<file path="src/rtl/gcd_pkg.sv">
`default_nettype none
// ============================================================================
// Package  : gcd_pkg
// Purpose  : Shared handshake state encoding and datapath width for the GCD
//            initiator/responder pair.
// Revision : 1.0
// ============================================================================
package gcd_pkg;

    localparam int GCD_WIDTH = 16;

    typedef enum logic [2:0] {
        IDLE   = 3'd0,
        SEND_A = 3'd1,
        DROP_A = 3'd2,
        SEND_B = 3'd3,
        DROP_B = 3'd4,
        DONE   = 3'd5
    } gcd_state_t;

endpackage
`default_nettype wire

</file>
<file path="src/rtl/gcd_initiator.sv">
`default_nettype none
// ============================================================================
// Module   : gcd_initiator
// Purpose  : Ships an operand pair to a GCD responder over a four-phase
//            req/ack bus and returns the result on a valid/ready port.
//            Define GCD_INIT_TIMEOUT_EN to add the ack-wait timeout and err.
// Revision : 1.0
// ============================================================================
module gcd_initiator
    import gcd_pkg::*;
#(
    parameter int TIMEOUT_CYCLES = 1024
) (
    input  logic                 clk,
    input  logic                 reset,
    input  logic                 in_valid,
    output logic                 in_ready,
    input  logic [GCD_WIDTH-1:0] in_a,
    input  logic [GCD_WIDTH-1:0] in_b,
    output logic                 out_valid,
    input  logic                 out_ready,
    output logic [GCD_WIDTH-1:0] out_c,
    output logic                 req,
    output logic [GCD_WIDTH-1:0] AB,
    input  logic                 ack,
    input  logic [GCD_WIDTH-1:0] C
`ifdef GCD_INIT_TIMEOUT_EN
    ,
    output logic                 err
`endif
);

    gcd_state_t           r_state;
    gcd_state_t           w_next;
    logic [GCD_WIDTH-1:0] r_a;
    logic [GCD_WIDTH-1:0] r_b;
    logic [GCD_WIDTH-1:0] r_result;
    logic                 r_req;
    logic                 w_req_next;
    logic                 w_accept;
    logic                 w_zero_op;
    logic                 w_timeout;

    assign w_accept  = in_valid && in_ready;
    assign w_zero_op = (in_a == '0) || (in_b == '0);

    always_comb begin
        w_next = r_state;
        case (r_state)
            IDLE:    if (w_accept)  w_next = w_zero_op ? DONE : SEND_A;
            SEND_A:  if (ack)       w_next = DROP_A;
            DROP_A:  if (!ack)      w_next = SEND_B;
            SEND_B:  if (ack)       w_next = DROP_B;
            DROP_B:  if (!ack)      w_next = DONE;
            DONE:    if (out_ready) w_next = IDLE;
            default:                w_next = IDLE;
        endcase
        if (w_timeout) begin
            w_next = IDLE;
        end
    end

    // req rises one cycle after entering a SEND state so AB is settled a full
    // cycle ahead of it, and drops on the same edge the state moves on.
    assign w_req_next = ((r_state == SEND_A) || (r_state == SEND_B)) && (w_next == r_state);

    always_ff @(posedge clk or posedge reset) begin
        if (reset) begin
            r_state  <= IDLE;
            r_a      <= '0;
            r_b      <= '0;
            r_result <= '0;
            r_req    <= 1'b0;
        end else begin
            r_state <= w_next;
            r_req   <= w_req_next;
            if (w_accept) begin
                r_a <= in_a;
                r_b <= in_b;
                if (w_zero_op) begin
                    r_result <= in_a | in_b;
                end
            end
            if ((r_state == SEND_B) && ack) begin
                r_result <= C;
            end
        end
    end

    assign in_ready  = (r_state == IDLE);
    assign out_valid = (r_state == DONE);
    assign out_c     = out_valid ? r_result : '0;
    assign req       = r_req;

    always_comb begin
        AB = '0;
        case (r_state)
            SEND_A, DROP_A: AB = r_a;
            SEND_B, DROP_B: AB = r_b;
            default:        AB = '0;
        endcase
    end

`ifdef GCD_INIT_TIMEOUT_EN
    localparam int                 c_cnt_w    = $clog2(TIMEOUT_CYCLES + 1);
    localparam logic [c_cnt_w-1:0] c_cnt_last = c_cnt_w'(TIMEOUT_CYCLES - 1);

    logic [c_cnt_w-1:0] r_cnt;
    logic               r_err;
    logic               w_bus;

    assign w_bus     = r_state inside {SEND_A, DROP_A, SEND_B, DROP_B};
    assign w_timeout = w_bus && (r_cnt == c_cnt_last);

    always_ff @(posedge clk or posedge reset) begin
        if (reset) begin
            r_cnt <= '0;
            r_err <= 1'b0;
        end else begin
            r_err <= w_timeout;
            if (w_next != r_state) begin
                r_cnt <= '0;
            end else if (w_bus) begin
                r_cnt <= r_cnt + 1'b1;
            end
        end
    end

    assign err = r_err;
`else
    logic w_unused_timeout;

    assign w_timeout        = 1'b0;
    assign w_unused_timeout = |TIMEOUT_CYCLES;
`endif

endmodule
`default_nettype wire

</file>
<file path="config.mk">
export PLATFORM = ihp-sg13g2
export DESIGN_NAME = gcd_initiator
export DESIGN_NICKNAME = d
export VERILOG_FILES = /design/src/rtl/gcd_pkg.sv /design/src/rtl/gcd_initiator.sv
export SDC_FILE = /design/constraint.sdc
export NUM_CORES = 1
export LEC_CHECK = 0
export ABC_AREA = 1
export BUFFER_PORTS_ARGS = -buffer_cell sg13g2_buf_4
export CORE_ASPECT_RATIO = 0.9
export CORE_MARGIN = 20
export CORE_UTILIZATION = 50
export DETAILED_ROUTE_END_ITERATION = 8
export GPL_TIMING_DRIVEN = 0
export MAX_ROUTING_LAYER = Metal4
export PLACE_DENSITY = 0.83
export SLEW_MARGIN = 20
export SYNTH_ARGS = -nofsm -noshare
export SYNTH_HDL_FRONTEND = slang
export SYNTH_SLANG_ARGS = --single-unit
</file>
<file path="constraint.sdc">
create_clock -name clk -period 4.9 [get_ports clk]
set_input_delay 1.47 -clock clk [delete_from_list [all_inputs] [get_ports clk]]
set_output_delay 1.47 -clock clk [all_outputs]
set_load 0.05 [all_outputs]
</file>
Word-level counts from Yosys, hierarchy flattened
Index checks and enable logic that the tools add are counted.
Widths: inputs -> output; s select.
{"block": "word_totals", "reg_bits": 52, "out_inout_bits": 35, "elab_cells": 38, "in_bits": 53}
{"block": "op_classes", "reduce_logical": 13, "n_mux": 13, "eq_ne": 6, "bitwise": 1}
{"op": "$mux 16", "n": 4}
{"op": "$logic_not 16->1", "n": 2}
{"op": "$pmux 16 s2", "n": 1}
{"op": "$mux 3", "n": 7}
{"op": "$pmux 3 s6", "n": 1}
{"op": "$or 16x16->16", "n": 1}
{"op": "$eq 3x2->1 const B", "n": 2}
{"op": "$eq 3x3->1 const B", "n": 2}
{"op": "$reduce_bool 2->1", "n": 2}
{"op": "$reduce_or 2->1", "n": 2}
{"op": "$eq 3x1->1 const B", "n": 1}
{"op": "$eq 3x3->1", "n": 1}
{"op": "$logic_and 1x1->1", "n": 3}
{"op": "$logic_not 3->1", "n": 1}
{"op": "$logic_or 1x1->1", "n": 2}
{"op": "$reduce_and 2->1", "n": 1}

Longest topological paths before layout
Gate-level depths: netlist of the first run.
{"block": "depth", "word_depth": 7, "depth_mapped": 11, "ltp_nobuf": 10}

Least setup slack after synthesis of the first run
No wires, ideal clock.
{"block": "synth_timing", "path_kind": "register to output", "startpoint": "reg r_state[2]", "endpoint": "out AB[10]", "setup_slack_ns": 2.293, "t_required_ns": 3.430, "t_arrival_ns": 1.137, "stages_incl_launch_ff": 6, "path_buffers": 1, "path_cell_list": "dfrbpq_1 inv_2 nor3_2 a21oi_1 buf_1 o21ai_1"}
{"block": "synth_via", "elab_chain_len": 3, "word_cells_on_any_way": 7, "classes_between": "eq/ne: 4; mux: 1; reduce/logical: 2"}
{"element": "start: declaration", "line": "gcd_initiator.sv:33", "source": "gcd_state_t r_state;"}
{"element": "start signal: assignment", "line": "gcd_initiator.sv:75", "source": "r_state <= w_next;"}
{"element": "$eq 3x2->1, or another cell as far along", "line": "gcd_initiator.sv:97", "source": "case (r_state)"}
{"element": "$reduce_or 2->1", "line": "gcd_initiator.sv:97"}
{"element": "$pmux 16 s2 (*)", "line": "gcd_initiator.sv:97"}
{"element": "end: declaration", "line": "gcd_initiator.sv:24", "source": "output logic [GCD_WIDTH-1:0] AB,"}
Every way passes the cells marked *; elsewhere a longest branch is shown, timed or not.

Final worst setup path of the first run
{"block": "layout_timing", "startpoint": "reg r_state[2]", "endpoint": "out AB[5]"}
Same word-level chain as after synthesis.

==> flow_summary.json, run 1 <==
{
  "outcome": "finished, final reports clean",
  "final-seq-area_sq_mm": 0.00255,
  "r2r_start": "r_state[0]$_DFF_PP0_",
  "cts_num_sinks": 52,
  "synth_area_sq_mm": 0.00497,
  "initial_core_util_pct": 52.4,
  "hpwl_um": 10000,
  "p_leak_nw": 229,
  "drc": 0,
  "insertion_delay_ps": 230,
  "crit_required_ps": 3430,
  "cts_tree": "done",
  "end_kind": "primary output",
  "clk_pin_slew_ps": 50,
  "die_y_um": 135,
  "fin_crit_sh_pct": 64.9,
  "critPathArrivalTime_ps": 1710,
  "synth_comb_area_leader": "simple AND/OR/NAND/NOR gates",
  "drive_gt1_share_pct": 23.3,
  "core_sq_mm": 0.00949,
  "drv_fanout": 0,
  "vias": 2591,
  "drt-initial-drc-count": 154,
  "rows": 24,
  "fmax_mhz": 314,
  "cp_slowest_stage_delay_ps": 290,
  "synth.yosys.seq_area_share_pct": 51.3,
  "synth-compound-area-share_pct": 12.0,
  "wl_per_cell_um": 25.9,
  "n_fill_cell": 466,
  "critPathMostFrequentCell": "buf_1",
  "antenna_left": 0,
  "numCtsBuffers": 9,
  "hold_class": "flop to flop",
  "setup-violations-final": 0,
  "ys_types": 19,
  "muxShareOfSynthArea_pct": 5.84,
  "fin_crit_ps": 3180,
  "syn-num-nets": 390,
  "r2r_slack_ps": 3280,
  "synth_seq_cells": 52,
  "io_buffers": 87,
  "worst-path-buf-inv": 5,
  "grt_pass1_vias": 2805,
  "cts-root-buf": "buf_4",
  "final_util_pct": 69.3,
  "h-tree-depth": 3,
  "yosys_warnings": 1,
  "ioPinCount": 88,
  "dieArea_sq_mm": 0.0195,
  "start_kind": "flop",
  "irDropWorstVdd_v": 0.00271,
  "viasPerCell": 5.58,
  "postCtsHoldBufs": 0,
  "antenna_found_initial": 0,
  "r2r-end": "r_result[1]$_DFFE_PP0P_",
  "whs_path_depth": 2,
  "antenna_cells": 0,
  "grt_setup_unrepaired": "no",
  "crit_path_max_fanout": 8,
  "cap_violations": 0,
  "first_pass_iters": 4,
  "holdPathEnd": "r_result[12]$_DFFE_PP0P_",
  "drv_slew": 0,
  "reg2reg_depth": 12,
  "final_cells": 464,
  "grt_use_total_pct": 12.0,
  "path_cells": "inv_2, buf_1, nor3_2, a21oi_1, buf_1, buf_1, o21ai_1, buf_4",
  "slowest_stage": "a21oi_1",
  "fin_skew_ps": 3.67,
  "syn_avg_cell_area_sq_um": 14.7,
  "cts_resized": 0,
  "grt_pass1_wl_um": 18500,
  "die_width_um": 145,
  "hold_viol": 0,
  "tightest_slew_ps": 343,
  "syn_inst": 337,
  "hp-start": "r_result[12]$_DFFE_PP0P_",
  "routabilityCongestion": 0.722,
  "post-cts-setup-buffers": 0,
  "cts_buffer_depth": 2,
  "syn2layout_area_growth_pct": 32.4,
  "grt-ovfl-total": 0,
  "crit_type": "flop to primary output",
  "critPathTopFamily": "buffers and inverters",
  "fin_nets": 515,
  "synth-xor-area-share_pct": 0,
  "worst_slew_margin_rel_pct": 86.3,
  "power_density_mw_per_mm2": 288,
  "dp_cells": 451,
  "multiInputGateArea_sq_mm": 0.00206,
  "n_tap_cell": 0,
  "whs_ps": 288,
  "grt_start_max_net_pins": 9,
  "setup_tns_ps": 0,
  "synth-simple-area-share_pct": 23.6,
  "wirelength_um": 12000
}
## layer usage
layer / track usage [%] / vias up / wire [um]
Metal1: - / 1374 / -
Metal2: 20.6 / 1157 / 5850
Metal3: 14.3 / 60 / 5820
Metal4: 0.220 / 0 / 347
Metal5: - / - / 0
## area by class of cell
type / instances / share of cell area (%)
Inverter: 40 / 3.36
Multi-Input combinational cell: 229 / 31.3
Buffer: 16 / 2.10
Clock buffer: 9 / 1.99
Sequential cell: 52 / 38.7
Clock inverter: 4 / 0.331
Timing Repair Buffer: 114 / 22.2
## state kept, by name, indices dropped and copies added, names as in the netlist
register and cells:
r_a 16, r_b 16, r_result 16, r_state 3, req 1
## tightest hold or removal path, delay by kind of cell, from the launching register on
kind / cells / cell delay, ps
DFF: 1 / 180
and+or+nand+nor: 2 / 80
## power breakdown
group / total (mW) / switching (mW) / internal, mW
clock: 0.163 / 0.0928 / 0.0703
sequential: 0.911 / 0.0610 / 0.850
combinational: 0.818 / 0.496 / 0.322
## kinds of logic after synthesis
family          after synthesis
mux                          16
simple gates                147
buf+inv                      56
flops                        52
compound gates               66
## stage by stage
step	instance area, sq um	setup WS, ps	total power, mW
floorplan	4970	2290	1.43
global placement	6230	1920	1.70
detailed placement	6430	1990	1.74
CTS	6580	1730	1.90
global route	6580	1580	1.98
finish	6580	1720	1.89
## worst max-delay path by stage
stage                              start                  end  cells after the start
floorplan           r_state[2]$_DFF_PP0_               AB[10]                      5
global placement                   reset  r_b[11]$_DFFE_PP0P_                      2
finish              r_state[2]$_DFF_PP0_                AB[5]                      8
global route        r_state[2]$_DFF_PP0_                AB[8]                      8
CTS                 r_state[2]$_DFF_PP0_                AB[5]                      8
detailed placement  r_state[2]$_DFF_PP0_                AB[5]                      8
## synthesized netlist by cell type
| library cell | count | area [sq um] |
|---|---|---|
| a21oi_1 | 17 | 154 |
| buf_1 | 12 | 87.1 |
| buf_2 | 3 | 27.2 |
| buf_8 | 1 | 23.6 |
| dfrbpq_1 | 52 | 2550 |
| inv_1 | 38 | 207 |
| inv_2 | 2 | 14.5 |
| mux2_1 | 16 | 290 |
| nand2_1 | 63 | 457 |
| nand2_2 | 3 | 32.7 |
| nand2b_1 | 2 | 18.1 |
| nand3_1 | 19 | 172 |
| nand4_1 | 1 | 10.9 |
| nor2_1 | 38 | 276 |
| nor2_2 | 1 | 10.9 |
| nor2b_1 | 16 | 145 |
| nor3_1 | 2 | 18.1 |
| nor3_2 | 2 | 32.7 |
| o21ai_1 | 49 | 445 |
## cells in the final DEF, fill, tap and decap left out, drive strengths merged
master | synthesis | routed
nand3 | 19 | 19
nand2 | 66 | 66
nor2b | 16 | 16
nand2b | 2 | 2
o21ai | 49 | 49
nand4 | 1 | 1
nor3 | 4 | 4
dfrbpq | 52 | 52
buf | 16 | 139
a21oi | 17 | 17
mux2 | 16 | 16
nor2 | 39 | 39
inv | 40 | 44
(Power assumes the default switching activity.)
==> run 2: changes to the inputs <==
--- a/config.mk
+++ b/config.mk
@@ -9,7 +9,7 @@
 export BUFFER_PORTS_ARGS = -buffer_cell sg13g2_buf_4
 export CORE_ASPECT_RATIO = 0.9
 export CORE_MARGIN = 20
-export CORE_UTILIZATION = 50
+export CORE_UTILIZATION = 48
 export DETAILED_ROUTE_END_ITERATION = 8
 export GPL_TIMING_DRIVEN = 0
 export MAX_ROUTING_LAYER = Metal4
==> constraint.sdc (replaced) <==
create_clock -name clk -period 2.9 [get_ports clk]
set_input_delay 0.87 -clock clk [delete_from_list [all_inputs] [get_ports clk]]
set_output_delay 0.87 -clock clk [all_outputs]
set_load 0.05 [all_outputs]
==> flow_summary.json, run 2 (same netlist as run 1, synthesis figures left out) <==
{
  "start_kind": "flop",
  "core_sq_mm": 0.00971,
  "crit_path_max_fanout": 8,
  "drive_gt1_share_pct": 23.3,
  "cts_num_sinks": 52,
  "grt_start_max_net_pins": 9,
  "setup_tns_ps": 0,
  "cts_tree": "done",
  "antenna_cells": 0,
  "drt-initial-drc-count": 156,
  "n_tap_cell": 0,
  "routabilityCongestion": 0.723,
  "fin_skew_ps": 3.02,
  "wirelength_um": 12000,
  "setup_ws_ps": 350,
  "reg_top3": "r_a (16), r_b (16), r_result (16)",
  "whs_ps": 291,
  "mostFrequentLayoutCell": "buf_4",
  "vias": 2546,
  "grt-ovfl-total": 0,
  "power_density_mw_per_mm2": 485,
  "grt_use_total_pct": 11.7,
  "die_width_um": 147,
  "cts_resized": 0,
  "cts-root-buf": "buf_4",
  "end_kind": "primary output",
  "antenna_left": 0,
  "setup-violations-final": 0,
  "final_cell_mix": "96 x buf_4, 63 x nand2_1, 52 x dfrbpq_1",
  "hold_class": "flop to flop",
  "io_buffers": 87,
  "place_ws_ps": 609,
  "antenna_found_initial": 0,
  "grt_pass1_vias": 2810,
  "n_fill_cell": 504,
  "hpwl_um": 10000,
  "insertion_delay_ps": 240,
  "ioPinCount": 88,
  "drv_slew": 0,
  "drc": 0,
  "cts_buffer_depth": 2,
  "first_pass_iters": 5,
  "clk_pin_slew_ps": 50,
  "crit_type": "flop to primary output",
  "rows": 24,
  "cap_violations": 0,
  "postCtsHoldBufs": 0,
  "p_leak_nw": 239,
  "viasPerCell": 5.49,
  "hold_viol": 0,
  "dieArea_sq_mm": 0.0201,
  "crit_required_ps": 2030,
  "fin_nets": 515,
  "p_total_mw": 3.19,
  "die_y_um": 137,
  "numCtsBuffers": 9,
  "tightest_slew_ps": 345,
  "grt_setup_unrepaired": "no",
  "irDropWorstVdd_v": 0.00668,
  "worst_slew_margin_rel_pct": 86.3,
  "fin_crit_sh_pct": 87.9,
  "wl_per_cell_um": 25.8,
  "fmax_mhz": 392,
  "post-cts-setup-buffers": 0,
  "fin_crit_ps": 2550,
  "initial_core_util_pct": 51.2,
  "outcome": "finished, final reports clean",
  "h-tree-depth": 3,
  "drv_fanout": 0,
  "final_util_pct": 67.8,
  "syn2layout_area_growth_pct": 32.4,
  "critPathArrivalTime_ps": 1680,
  "grt_pass1_wl_um": 18400
}
==> run 2: cell counts in the layout (fill, tap and decap cells not counted) <==
No cell type changed its count.
==> run 2: per-layer routing <==
metal	track usage, %	vias to the layer above	routed length, um
Metal4	0.144	0	362
Metal3	14.0	61	5730
Metal5	-	-	0
Metal2	20.2	1111	5900
Metal1	-	1374	-
==> run 2: per-stage QoR <==
stage,instance area (sq um),instances
2_1_floorplan,4970,337
3_3_place_gp,6230,424
3_5_place_dp,6430,451
4_1_cts,6580,464
5_1_grt,6580,464
6_report,6580,464
==> run 2: final timing paths <==
| check | startpoint | endpoint | slack (ps) | depth (start not counted) |
|---|---|---|---|---|
| worst max-delay path | r_state[2]$_DFF_PP0_ | AB[5] | 350 | 8 |
| worst min-delay path | r_result[3]$_DFFE_PP0P_ | r_result[3]$_DFFE_PP0P_ | 290 | 2 |
| worst max register to register | r_state[2]$_DFF_PP0_ | r_result[0]$_DFFE_PP0P_ | 1280 | 12 |
| worst min register to register | r_result[3]$_DFFE_PP0P_ | r_result[3]$_DFFE_PP0P_ | 290 | 2 |
| max in group asynchronous | reset | r_result[0]$_DFFE_PP0P_ | 1600 | 4 |
| min in group asynchronous | reset | r_result[7]$_DFFE_PP0P_ | 1140 | 4 |
==> run 2: power breakdown <==
| group | internal (mW) | switching (mW) |
|---|---|---|
| sequential | 1.44 | 0.104 |
| combinational | 0.545 | 0.828 |
| clock | 0.119 | 0.159 |
==> run 2: layout make-up <==
cell class	count	area [sq um]	area share (%)
multi-input cells	229	2060	31.3
flip-flops and latches	52	2550	38.7
repair buffers	114	1460	22.2
clock inverters	4	21.8	0.331
clock buffers	9	131	1.99
plain buffers	16	138	2.10
inverters	40	221	3.36
==> run 2: worst max-delay path, cell delays in order (launching register included) <==
cell,delay [ps]
dfrbpq_1,250
inv_2,50
buf_1,170
nor3_2,70
a21oi_1,290
buf_1,190
buf_1,200
o21ai_1,100
buf_4,120
==> run 3: changes to the inputs <==
--- a/config.mk
+++ b/config.mk
@@ -7,6 +7,7 @@
 export LEC_CHECK = 0
 export ABC_AREA = 1
 export BUFFER_PORTS_ARGS = -buffer_cell sg13g2_buf_4
+export CAP_MARGIN = 25
 export CORE_ASPECT_RATIO = 0.9
 export CORE_MARGIN = 20
 export CORE_UTILIZATION = 48
@@ -14,6 +15,7 @@
 export GPL_TIMING_DRIVEN = 0
 export MAX_ROUTING_LAYER = Metal4
 export PLACE_DENSITY = 0.83
+export RECOVER_POWER = 100
 export SLEW_MARGIN = 20
 export SYNTH_ARGS = -nofsm -noshare
 export SYNTH_HDL_FRONTEND = slang
==> flow_summary.json, run 3 (same netlist as run 1, synthesis figures left out) <==
{
  "wl_per_cell_um": 25.8,
  "cts-root-buf": "buf_4",
  "final_cell_mix": "76 x buf_1, 66 x nand2_1, 58 x buf_4",
  "grt_use_total_pct": 11.7,
  "worst_slew_margin_rel_pct": 85.6,
  "setup_tns_ps": 0,
  "fin_crit_sh_pct": 90.8,
  "dieArea_sq_mm": 0.0201,
  "n_tap_cell": 0,
  "grt_pass1_vias": 2810,
  "cts_resized": 0,
  "die_width_um": 147,
  "crit_type": "flop to primary output",
  "p_leak_nw": 244,
  "n_fill_cell": 541,
  "reg_top3": "r_a (16), r_b (16), r_result (16)",
  "syn2layout_area_growth_pct": 26.6,
  "grt-ovfl-total": 0,
  "cap_violations": 0,
  "drc": 0,
  "grt_setup_unrepaired": "no",
  "postLayoutCellArea_sq_mm": 0.00629,
  "crit_required_ps": 2030,
  "setup_ws_ps": 266,
  "irDropWorstVdd_v": 0.00645,
  "fin_nets": 515,
  "antenna_left": 0,
  "antenna_cells": 0,
  "wirelength_um": 12000,
  "antenna_found_initial": 0,
  "drt-initial-drc-count": 178,
  "routabilityCongestion": 0.723,
  "drv_slew": 0,
  "hold_class": "flop to flop",
  "die_y_um": 137,
  "viasPerCell": 5.49,
  "core_sq_mm": 0.00971,
  "mostFrequentLayoutCell": "buf_1",
  "outcome": "finished, final reports clean",
  "start_kind": "flop",
  "tightest_slew_ps": 361,
  "ioPinCount": 88,
  "final_util_pct": 64.8,
  "setup-violations-final": 0,
  "hold_viol": 0,
  "cts_tree": "done",
  "io_buffers": 87,
  "cts_num_sinks": 52,
  "end_kind": "primary output",
  "drive_gt1_share_pct": 13.8,
  "whs_ps": 290,
  "critPathArrivalTime_ps": 1760,
  "post-cts-setup-buffers": 0,
  "postCtsHoldBufs": 0,
  "hpwl_um": 10000,
  "initial_core_util_pct": 51.2,
  "fin_crit_ps": 2630,
  "vias": 2549,
  "drv_fanout": 0,
  "first_pass_iters": 4,
  "h-tree-depth": 3,
  "fin_skew_ps": 2.94,
  "place_ws_ps": 609,
  "fmax_mhz": 380,
  "grt_pass1_wl_um": 18400,
  "power_density_mw_per_mm2": 484,
  "crit_path_max_fanout": 8,
  "numCtsBuffers": 9,
  "grt_start_max_net_pins": 9,
  "dpl-instance-area_sq_mm": 0.00643,
  "insertion_delay_ps": 240,
  "cts_buffer_depth": 2,
  "rows": 24,
  "clk_pin_slew_ps": 50
}
## run 3: cell count changes in the layout (fill, tap and decap cells not counted)
| cell | delta |
|---|---|
| dlygate4sd3_1 | +1 |
| nand2_1 | +3 |
| nor3_1 | +1 |
| buf_2 | -1 |
| buf_4 | -38 |
| nor3_2 | -1 |
| dlygate4sd2_1 | +2 |
| buf_1 | +37 |
| nand2_2 | -3 |
| buf_8 | -1 |
## run 3: power by group
part / switching, mW / internal [mW]
logic: 0.815 / 0.411
clock network: 0.159 / 0.119
registers: 0.102 / 1.44
total: 1.08 / 1.97
## run 3: worst paths after layout
path / start / endpoint / slack [ps] / cells past startpoint
setup / recovery: r_state[2]$_DFF_PP0_ / AB[5] / 270 / 8
hold / removal: r_result[13]$_DFFE_PP0P_ / r_result[13]$_DFFE_PP0P_ / 290 / 2
setup reg to reg: r_state[2]$_DFF_PP0_ / r_result[0]$_DFFE_PP0P_ / 850 / 12
hold reg to reg: r_result[13]$_DFFE_PP0P_ / r_result[13]$_DFFE_PP0P_ / 290 / 2
max in group asynchronous: reset / r_result[0]$_DFFE_PP0P_ / 1470 / 4
min in group asynchronous: reset / r_result[7]$_DFFE_PP0P_ / 1280 / 4
## run 3: area by class of cell
class	instances	area [sq um]	share of cell area [%]
Multi-Input combinational cell	229	2040	32.5
Timing Repair Buffer	114	1200	19.0
Buffer	16	129	2.05
Clock buffer	9	131	2.08
Clock inverter	4	21.8	0.346
Sequential cell	52	2550	40.5
Inverter	40	221	3.52
## run 3: stage by stage
stage               power [mW]  cells
floorplan                 2.42    337
global placement          2.86    424
detailed placement        2.93    451
CTS                       3.21    464
global route              3.20    464
finish                    3.04    464
## run 3: layer usage
| layer | part of all wire (%) | track usage (%) | vias to the layer above | routed length [um] |
|---|---|---|---|---|
| Metal2 | 49 | 20.2 | 1110 | 5890 |
| Metal3 | 48 | 14.0 | 65 | 5750 |
| Metal4 | 2.8 | 0.144 | 0 | 341 |
| Metal1 | - | - | 1374 | - |
| Metal5 | 0 | - | - | 0 |
## run 3: critical path, stage by stage (launching register included)
cell and delay, ps:
dfrbpq_1 240, inv_2 50, buf_1 150, nor3_1 90, a21oi_1 300, buf_1 190, buf_1 200, o21ai_1 100
buf_1 190
